**src/rtl/control_in_trace_fifo.sv**
```systemverilog
// Trace capture FIFO for completed instruction/data events.
// Qualifying events are filtered by mode, queued in order, and counted when they are dropped.
module control_in_trace_fifo #(
    parameter int unsigned INSTR_W = 16,
    parameter int unsigned FLAG_W  = 3,
    parameter int unsigned DEPTH   = 8,
    parameter int unsigned CNT_W   = 8
) (
    input  logic                                clock,
    input  logic                                reset,
    input  logic                                completed_instr,
    input  logic                                completed_data,
    input  logic [INSTR_W-1:0]                  IR,
    input  logic [INSTR_W-1:0]                  IR_EXEC,
    input  logic [INSTR_W-1:0]                  Imem_dout,
    input  logic [FLAG_W-1:0]                   NZP,
    input  logic [FLAG_W-1:0]                   PSR,
    input  logic [1:0]                          mode,
    input  logic                                clear,
    output logic                                out_valid,
    input  logic                                out_ready,
    output logic [2+3*INSTR_W+2*FLAG_W-1:0]     out_entry,
    output logic [$clog2(DEPTH):0]              level,
    output logic                                overflow,
    output logic [CNT_W-1:0]                    drop_count
);

    localparam int unsigned AW = $clog2(DEPTH);
    localparam int unsigned LW = AW + 1;
    localparam int unsigned EW = 2 + 3*INSTR_W + 2*FLAG_W;

    logic [EW-1:0]   mem [DEPTH];
    logic [AW-1:0]   wr_ptr;
    logic [AW-1:0]   rd_ptr;

    logic            qualify_c;
    logic            push_c;
    logic            pop_c;
    logic            full_c;
    logic            accept_c;
    logic            drop_c;
    logic [LW-1:0]   level_next_c;
    logic [EW-1:0]   entry_in_c;

    // Event filter, push/pop arbitration and next occupancy
    always_comb begin
        qualify_c = 1'b0;
        case (mode)
            2'b00:   qualify_c = completed_instr | completed_data;
            2'b01:   qualify_c = completed_instr;
            2'b10:   qualify_c = completed_data;
            default: qualify_c = completed_instr && (IR_EXEC[INSTR_W-1 -: 4] == 4'b0000);
        endcase

        push_c   = qualify_c && !clear;
        pop_c    = out_valid && out_ready && !clear;
        full_c   = (level == LW'(DEPTH));
        accept_c = push_c && (!full_c || pop_c);
        drop_c   = push_c && full_c && !pop_c;

        entry_in_c = {completed_instr, completed_data, IR_EXEC, IR, Imem_dout, NZP, PSR};

        level_next_c = level;
        case ({accept_c, pop_c})
            2'b10:   level_next_c = level + LW'(1);
            2'b01:   level_next_c = level - LW'(1);
            default: level_next_c = level;
        endcase
    end

    // Head entry is read straight from storage; storage is zeroed on reset
    assign out_entry = mem[rd_ptr];

    always_ff @(posedge clock or negedge reset) begin
        if (!reset) begin
            for (int i = 0; i < int'(DEPTH); i++) begin
                mem[i] <= '0;
            end
            wr_ptr     <= '0;
            rd_ptr     <= '0;
            level      <= '0;
            out_valid  <= 1'b0;
            overflow   <= 1'b0;
            drop_count <= '0;
        end else if (clear) begin
            wr_ptr     <= '0;
            rd_ptr     <= '0;
            level      <= '0;
            out_valid  <= 1'b0;
            overflow   <= 1'b0;
            drop_count <= '0;
        end else begin
            if (accept_c) begin
                mem[wr_ptr] <= entry_in_c;
                wr_ptr      <= wr_ptr + AW'(1);
            end
            if (pop_c) begin
                rd_ptr <= rd_ptr + AW'(1);
            end
            level     <= level_next_c;
            out_valid <= (level_next_c != '0);
            if (drop_c) begin
                overflow <= 1'b1;
                if (drop_count != {CNT_W{1'b1}}) begin
                    drop_count <= drop_count + CNT_W'(1);
                end
            end
        end
    end

endmodule

```
**config.mk**
```make
export PLATFORM = ihp-sg13g2
export DESIGN_NAME = control_in_trace_fifo
export DESIGN_NICKNAME = d
export VERILOG_FILES = /design/src/rtl/control_in_trace_fifo.sv
export SDC_FILE = /design/constraint.sdc
export NUM_CORES = 1
export LEC_CHECK = 0
export ABC_AREA = 1
export BUFFER_PORTS_ARGS = -buffer_cell sg13g2_buf_2
export CORE_AREA = 18 18 281 284
export CTS_CLUSTER_DIAMETER = 30
export DETAILED_ROUTE_END_ITERATION = 16
export DIE_AREA = 0 0 299 302
export GPL_ROUTABILITY_DRIVEN = 0
export PLACE_DENSITY = 0.81
export SLEW_MARGIN = 20
export SYNTH_ARGS = -nofsm -noshare
export SYNTH_HDL_FRONTEND = slang
export SYNTH_SLANG_ARGS = --single-unit
```
**constraint.sdc**
```tcl
create_clock -name clock -period 2.4 [get_ports clock]
set_clock_uncertainty 0.1 [all_clocks]
set_input_delay 0.36 -clock clock [delete_from_list [all_inputs] [get_ports clock]]
set_output_delay 0.36 -clock clock [all_outputs]
set_load 0.01 [all_outputs]
```
# Word-level counts from Yosys, hierarchy flattened
# Index checks and enable logic that the tools add are counted.
[op_classes]
addsub = 5
n_lt_le_gt_ge = 3
eq_ne = 6
muxes = 19
bitwise = 4
n_reduce_logical = 21
[op_table]
columns = ["operator", "n"]
rows = [
  ["bitwise mux 448 bit", 1],
  ["binary-select mux 56 bit (select 3 bit)", 1],
  ["demux 56 bit (select 3 bit)", 1],
  ["two-way mux 56 bit", 3],
  ["two-way mux 8 bit", 3],
  ["two-way mux 3 bit", 4],
  ["adder 8 x 1 -> 8 bit, second input constant", 1],
  [">= comparator 4 bit, second input constant", 2],
  ["logical AND 1 bit", 8],
  ["!= test 8 bit, second input constant", 1],
  ["NOT 3 -> 4 bit", 2],
  ["case mux 4 bit (2 select lines)", 1],
  ["nonzero test 2 bit", 4],
  ["adder 3 x 1 -> 3 bit, second input constant", 2],
  ["adder 4 x 1 -> 4 bit, second input constant", 1],
  ["equality test 2 x 1 -> 1 bit, second input constant", 2],
  ["equality test 2 bit, second input constant", 2],
  ["equality test 4 bit, second input constant", 1],
  ["logical NOT 4 bit", 1],
  ["< comparator 4 x 1 -> 1 bit, second input constant", 1],
  ["two-way mux 4 bit", 1],
  ["AND reduction 2 bit", 2],
  ["nonzero test 4 bit", 1],
  ["subtractor 4 x 1 -> 4 bit, second input constant", 1],
  ["other kinds (7)", 11],
]
[word_totals]
regBits = 468
inputBits = 62
out_inout_bits = 70
wordCells = 72

# Longest topological paths before layout
# Gate-level depths: netlist of run 1.
[depth]
ltp_word = 9
depth_mapped = 16

# Least setup slack after synthesis of run 1
# No wires, ideal clock.
[synth_path]
path_kind = "input port to flip-flop"
startpoint = "input IR_EXEC[15]"
endpoint = "register mem[10] (netlist name)"
t_arrival_ns = 1.309
required_time_ns = 2.173
path_slack_ns = 0.864
stages = 14
path_buffers = 4
cell_sequence = "nor2_1 > nand3_1 > nand2_1 > nand2_2 > nand2_2 > nand2_2 > inv_4 > and3_1 > buf_8 > nand2_2 > buf_8 > buf_16 > buf_8 > o21ai_1"
[synth_between]
elab_chain_cells = 6
[synth_lines]
columns = ["item", "line_no", "text"]
rows = [
  ["start: declaration", "14", "input logic [INSTR_W-1:0] IR_EXEC,"],
  ["logical NOT 4 bit", "52", "default: qualify_c = completed_instr && (IR_EXEC[INSTR_W-1 -: 4] == 4'b0000);"],
  ["logical AND 1 bit", "52", ""],
  ["case mux 1 bit (3 select lines)", "48", "case (mode)"],
  ["logical AND 1 bit", "55", "push_c = qualify_c && !clear;"],
  ["logical AND 1 bit", "58", "accept_c = push_c && (!full_c || pop_c);"],
  ["AND reduction 2 bit (no line)", "--", ""],
  ["end signal: indexed assignment", "94", "mem[wr_ptr] <= entry_in_c;"],
  ["end: declaration", "32", "logic [EW-1:0] mem [DEPTH];"],
]
# No other way between the ends.
# A chain may end at the register's enable or synchronous reset.

# Worst setup path after layout of run 1
[layout_path]
startpoint = "register rd_ptr[2]"
endpoint = "output out_entry[19]"
[layout_between]
elab_chain_cells = 4
[layout_lines]
columns = ["item", "line_no", "text"]
rows = [
  ["start: declaration", "34", "logic [AW-1:0] rd_ptr;"],
  ["start signal: assignment", "98", "rd_ptr <= rd_ptr + AW'(1);"],
  ["NOT 3 -> 4 bit (implied by the code)", "72", "assign out_entry = mem[rd_ptr];"],
  ["binary-select mux 56 bit (select 3 bit)", "72", ""],
  ["two-way mux 56 bit (implied by the code) (2 in series)", "72", ""],
  ["end: declaration", "22", "output logic [2+3*INSTR_W+2*FLAG_W-1:0] out_entry,"],
]
# No other way between the ends. The select of a mux whose other input is x is not followed.

==> results of run 1 <==
==> layer usage <==
| layer | up-vias | global-route usage | routed length (um) |
|---|---|---|---|
| Metal1 | 9637 | - | - |
| Metal2 | 9515 | 0.336 | 46400 |
| Metal3 | 831 | 0.177 | 35500 |
| Metal4 | 12 | 0.00345 | 4980 |
| Metal5 | - | 0 | 58 |
==> cells in the final DEF (no fill, tap or decap), types with 7 or more instances in the layout <==
cell type	count
a21oi_1	120
a22oi_1	32
buf_1	307
buf_16	147
buf_2	185
buf_4	12
buf_8	50
dfrbpq_1	466
inv_1	201
inv_2	34
inv_4	7
mux2_1	56
nand2_1	497
nand2_2	7
nand2b_1	33
nand3_1	14
nor2_1	98
nor3_1	8
o21ai_1	727
==> where the power goes <==
| group | switching (W) | internal, W | total [W] |
|---|---|---|---|
| registers | 0.000344 | 0.0118 | 0.0122 |
| clock network | 0.00364 | 0.0104 | 0.0140 |
| logic | 0.00125 | 0.000885 | 0.00214 |
| total | 0.00524 | 0.0231 | 0.0284 |
==> repair_timing <==
item / 4_1_cts / 5_1_grt
hold buffers: 2 / 0
gates resized for setup: 10 / 13
endpoints found under the hold margin: 3 / 0
setup endpoints to repair: 23 / 38
pin swaps: 0 / 0
==> critical path: stages (launching register included) <==
cell and delay (ns):
dfrbpq_2 0.24, buf_2 0.17, buf_1 0.21, buf_1 0.26, mux2_1 0.22, a22oi_1 0.08, o21ai_1 0.11, buf_2 0.12
==> worst max-delay path by stage <==
stage          slack (ns)              endpoint  depth (start not counted)             startpoint
3_3_place_gp         0.33  mem[363]$_DFFE_PN0P_                         12            IR_EXEC[15]
5_1_grt             -0.02          out_entry[4]                         10  rd_ptr[2]$_DFFE_PN0P_
2_1_floorplan        0.86   mem[10]$_DFFE_PN0P_                         14            IR_EXEC[15]
3_5_place_dp         0.24  mem[363]$_DFFE_PN0P_                         12            IR_EXEC[15]
6_report             0.07         out_entry[19]                          7  rd_ptr[2]$_DFFE_PN0P_
4_1_cts             0.007         out_entry[26]                         11  rd_ptr[2]$_DFFE_PN0P_
==> cell families after synthesis <==
logic type      Yosys count  synth area share
mux                      56            0.0247
buf+inv                 384            0.0988
flops                   468             0.557
simple gates            676             0.124
compound gates          880             0.195
==> through the flow <==
stage / utilization / setup WS, ns
after floorplan: - / 0.864
after global placement: 0.608 / 0.328
after detailed placement: 0.608 / 0.244
after CTS: 0.726 / 0.00712
after global routing: 0.727 / -0.0177
final: 0.727 / 0.0691
==> flip-flops by register name (all words and copies together) (netlist names) <==
name and count:
drop_count 8, level 4, mem 448, out_valid 1, overflow 1, rd_ptr 3, wr_ptr 3
==> final cells by class <==
type / count / share of cell area
Multi-Input combinational cell: 1612 / 0.281
Inverter: 188 / 0.0208
Clock buffer: 194 / 0.154
Sequential cell: 468 / 0.454
Timing Repair Buffer: 509 / 0.0829
Clock inverter: 54 / 0.00730
==> summary.txt, run 1 <==
Grt total ovfl: 0
Relative slew slack: 0.826
Syn nets: 2526
Post-route cell area: 50500 um2
Vias/cell: 6.61
Outcome: finished with violations
Area delta synth->final: 22.6%
Final wirelength: 87000 um
Area contributors post-synth: dfrbpq_1, o21ai_1, nand2_1, a21oi_1, mux2_1
Final net count: 3008
Most frequent cell after synthesis: o21ai_1
Num CTS Buffers: 167
FF-to-FF setup slack: 0.47 ns
Largest area contributor in the synthesized netlist: dfrbpq_1
Global router's overall resource usage: 0.125
Wire length per cell: 28.8 um
Fill cells: 2779
Vias in the first global route: 19700
Worst Setup Start Kind: flop
Root Buffer: buf_8
Setup TNS: 0 ns
Post-Syn Area: 41200 um2
Data required, critical path: 1.94 ns
Avg Inst Size Synth: 16.7 um2
Tapcell Cnt: 0
Pwr per Cell Area: 562 nW/um2
CTS clk-pin slew, worst paths: 0.02 ns
Reg2reg start: level[0]$_DFF_PN0_
Largest net degree at the start of global routing: 17
CTS tree: built
First drt pass iteration count: 5
Chip width: 299 um
Yosys warns: 1
Worst skew pair latency: 0.48 ns
Dpl cells: 2775
Placed instance area: 42200 um2
Via Count: 20000
Critical path class: flop to primary output
Antenna violations before repair: 0
Initial DRC count: 1495
Storage element area: 22900 um2
Hold depth: 3
Hold Crit Class: input pin to flop
Final period utilization: 0.971
Max Cap Viol: 0
Worst hold start: Imem_dout[15]
# port buffers: 131
Yosys reg bits: 468
Sequential share of the synthesized area: 0.557
Cell Rows: 70
Worst Path Arrival: 1.87 ns
R2r endpoint: mem[365]$_DFFE_PN0P_
Starting Density: 0.592
DR DRC count: 0
Core Area: 69500 um2
Clk sinks: 468
DP HPWL: 58700 um
Final hold violations: 0
Critical Path Fanout Max: 8
Global-route wire length before repair: 137000 um
Reg2reg path depth: 11
Post-Syn Instances: 2464
Synth top area share: 0.557
Height of the die: 302 um
Top_reg_cell synth: dfrbpq_1
Final min period: 2.33 ns
H-tree Lvls: 5
Hold slack: 0.0983 ns
Die ar.: 90300 um2
Top cell types by occurrence after synthesis: o21ai_1, nand2_1, dfrbpq_1
Footprint of the multi-input gates: 14200 um2
Clk buf depth: 4
Pins Over Slew Limit: 0
Final setup viols: 0
Nature of the critical path endpoint: primary output
Netlist cell types: 26
Worst vdd ir: 9650 uV
Peak Freq: 429 MHz
Post-DRT Antenna Nets: 0
Hold Path End: mem[357]$_DFFE_PN0P_
Tot Pwr: 0.0284 W
Slew @ Worst Pin: 0.435 ns
Inserted Diodes: 0
Max-fanout violation count: 1
Setup Fix Bufs, Post-CTS: 0
Pleak: 1660 nW
Share of cells above drive strength 1: 0.150
IO Pins: 132
Violated checks: max-fanout violations
Post-Layout Cell Count: 3025
Power figures use the tool's default switching activity.
==> run 2, diff against run 1 <==
--- a/config.mk
+++ b/config.mk
@@ -7,12 +7,15 @@
 export LEC_CHECK = 0
 export ABC_AREA = 1
 export BUFFER_PORTS_ARGS = -buffer_cell sg13g2_buf_2
-export CORE_AREA = 18 18 281 284
+export CELL_PAD_IN_SITES_DETAIL_PLACEMENT = 0
+export CELL_PAD_IN_SITES_GLOBAL_PLACEMENT = 1
+export CORE_AREA = 18 18 296 299
+export CTS_BUF_LIST = sg13g2_buf_2 sg13g2_buf_4 sg13g2_buf_8
 export CTS_CLUSTER_DIAMETER = 30
 export DETAILED_ROUTE_END_ITERATION = 16
-export DIE_AREA = 0 0 299 302
+export DIE_AREA = 0 0 314 317
 export GPL_ROUTABILITY_DRIVEN = 0
-export PLACE_DENSITY = 0.81
+export PLACE_DENSITY_LB_ADDON = 0.1
 export SLEW_MARGIN = 20
 export SYNTH_ARGS = -nofsm -noshare
 export SYNTH_HDL_FRONTEND = slang
==> summary.txt, run 2 (synthesis gave the netlist of run 1 again) <==
Outcome: finished with violations
Violated checks: max-fanout violations
Vias in the first global route: 19300 (-2.2%)
Biggest regs: mem: 448 flops, drop_count: 8 flops, level: 4 flops
Die ar.: 99500 um2 (+10%)
Max reg flops: 448 (unchanged)
WL Metal2: 42900 um (-7.6%)
Setup Fix Bufs, Post-CTS: 0 (unchanged)
Chip width: 314 um (+5.0%)
Pre-CTS setup slack: 0.389 ns (+0.146 ns)
DP HPWL: 59700 um (+1.7%)
Slew @ Worst Pin: 0.396 ns (-0.0389 ns)
First drt pass iteration count: 4 (-1)
Worst skew pair latency: 0.41 ns (-0.07 ns)
Global-route wire length before repair: 129000 um (-5.6%)
Data required, critical path: 1.94 ns (about the same)
Inserted Diodes: 0 (unchanged)
Pleak: 2160 nW (+30%)
Height of the die: 317 um (+5.0%)
Final net count: 3045 (+1.2%)
Slowest cell on the critical path: dfrbpq_2
Post-CTS Hold Fix Bufs: 0 (-2)
Critical path's largest stage delay: 0.24 ns (-0.02 ns)
DR DRC count: 0 (unchanged)
Root Buffer: buf_8
CP Buf/Inv Count: 6 (+2)
Final setup viols: 0 (unchanged)
Clk sinks: 468 (unchanged)
Area delta synth->final: 16.1%
Final hold violations: 0 (unchanged)
Peak Freq: 454 MHz (+5.9%)
Vias/cell: 6.05 (-8.5%)
Sw Ratio: 0.188 (+0.00354)
Nature of the critical path endpoint: primary output
Post-DRT Antenna Nets: 0 (unchanged)
Starting Density: 0.530 (-0.0621)
Final min period: 2.20 ns (-0.131 ns)
Worst Path Arrival: 1.74 ns (-0.13 ns)
Largest net degree at the start of global routing: 17 (unchanged)
Share of cells above drive strength 1: 0.150 (about the same)
Logic gate share of total power: 0.087 (+0.012)
Clock network power share: 0.396 (-0.099)
Most frequent cells in the layout: o21ai_1, nand2_1, dfrbpq_1
Critical path class: flop to primary output
Pwr per Cell Area: 493 nW/um2 (-12%)
H-tree Lvls: 5 (unchanged)
IO Pins: 132 (unchanged)
Antenna violations before repair: 0 (unchanged)
Biggest register: mem
Post-Layout Cell Count: 3072 (+1.6%)
Pins Over Slew Limit: 0 (unchanged)
Dpl cells: 2797 (+0.79%)
# port buffers: 131 (unchanged)
Global router's overall resource usage: 0.106 (-0.0187)
P_sw: 0.00443 W (-15%)
Max Cap Viol: 0 (unchanged)
Clk buf depth: 4 (unchanged)
RSZ-0062 raised after global routing: false
Cell Rows: 74 (+5.7%)
Critical Path Fanout Max: 8 (unchanged)
Grt total ovfl: 0 (unchanged)
Cell family with most CP delay: buffers and inverters
CP Cell Sequence: inv_2, buf_8, buf_4, buf_1, buf_1, o21ai_1, o21ai_1, nand2_1, o21ai_1, buf_2
Final wirelength: 81800 um (-5.9%)
Pint: 0.0191 W (-17%)
Max-fanout violation count: 1 (unchanged)
WL Metal4: 1440 um (-71%)
Sequential power share: 0.516 (+0.086)
Commonest non-fill, non-tap cell in the layout: o21ai_1
CP most frequent cell: o21ai_1
Hold slack: 0.0784 ns (-0.0199 ns)
Initial DRC count: 890 (-40%)
Via Count: 18600 (-7.1%)
Worst vdd ir: 11100 uV (+15%)
Num CTS Buffers: 184 (+10%)
Final worst slack: 0.200 ns (+0.131 ns)
Wire length per cell: 26.6 um (-7.4%)
CTS clk-pin slew, worst paths: 0.03 ns (about the same)
Relative slew slack: 0.842 (+0.0155)
Hold Crit Class: input pin to flop
Fin util: 0.615 (-0.111)
WL Metal3: 37500 um (+5.6%)
Worst Setup Start Kind: flop
Core Area: 77600 um2 (+12%)
Final period utilization: 0.917 (-0.0544)
CTS tree: built
Setup TNS: 0 ns (unchanged)
Tapcell Cnt: 0 (unchanged)
run 2: metrics by stage:
step / total power, W / area [um2]
floorplan: 0.0135 / 41200
global placement: 0.0142 / 42400
detailed placement: 0.0143 / 42400
CTS: 0.0236 / 47700
global route: 0.0243 / 47800
finish: 0.0235 / 47800
run 2: final timing paths:
path,from,to,slack (ns),depth (start not counted)
max,rd_ptr[2]$_DFFE_PN0P_,out_entry[26],0.20,10
min,out_ready,rd_ptr[0]$_DFFE_PN0P_,0.08,3
max reg2reg,level[0]$_DFF_PN0_,mem[5]$_DFFE_PN0P_,0.58,13
min reg2reg,mem[411]$_DFFE_PN0P_,mem[411]$_DFFE_PN0P_,0.18,2
max in group asynchronous,reset,mem[339]$_DFFE_PN0P_,1.31,5
min in group asynchronous,reset,mem[90]$_DFFE_PN0P_,0.27,2
run 2: routing by layer:
metal	track usage	share of wire
Metal5	0	0.000073
Metal4	0	0.018
Metal3	0.178	0.46
Metal2	0.252	0.52
run 2: cell type report:
| type | instances | area, um2 |
|---|---|---|
| Clock inverter | 70 | 466 |
| Sequential cell | 468 | 22900 |
| Inverter | 188 | 1040 |
| Fill cell | 4082 | 29800 |
| Clock buffer | 205 | 4840 |
| Timing Repair Buffer | 529 | 4320 |
| Multi-Input combinational cell | 1612 | 14200 |
run 2: timing repair:
| item | in CTS | in global routing |
|---|---|---|
| resized for setup | 1 | 9 |
| pin swaps | 0 | 0 |
| setup endpoints to repair | 1 | 34 |
run 2: power by group through the flow:
stage	clock (W)	combinational [W]	sequential, W
floorplan	0	0.00133	0.0121
global placement	0	0.00202	0.0122
detailed placement	0	0.00205	0.0122
CTS	0.00935	0.00207	0.0122
global route	0.00978	0.00231	0.0122
finish	0.00933	0.00205	0.0122
run 2: tightest hold or removal path: stages:
cell     delay (ns)
buf_2          0.06
nand2_2        0.06
a21oi_1        0.07
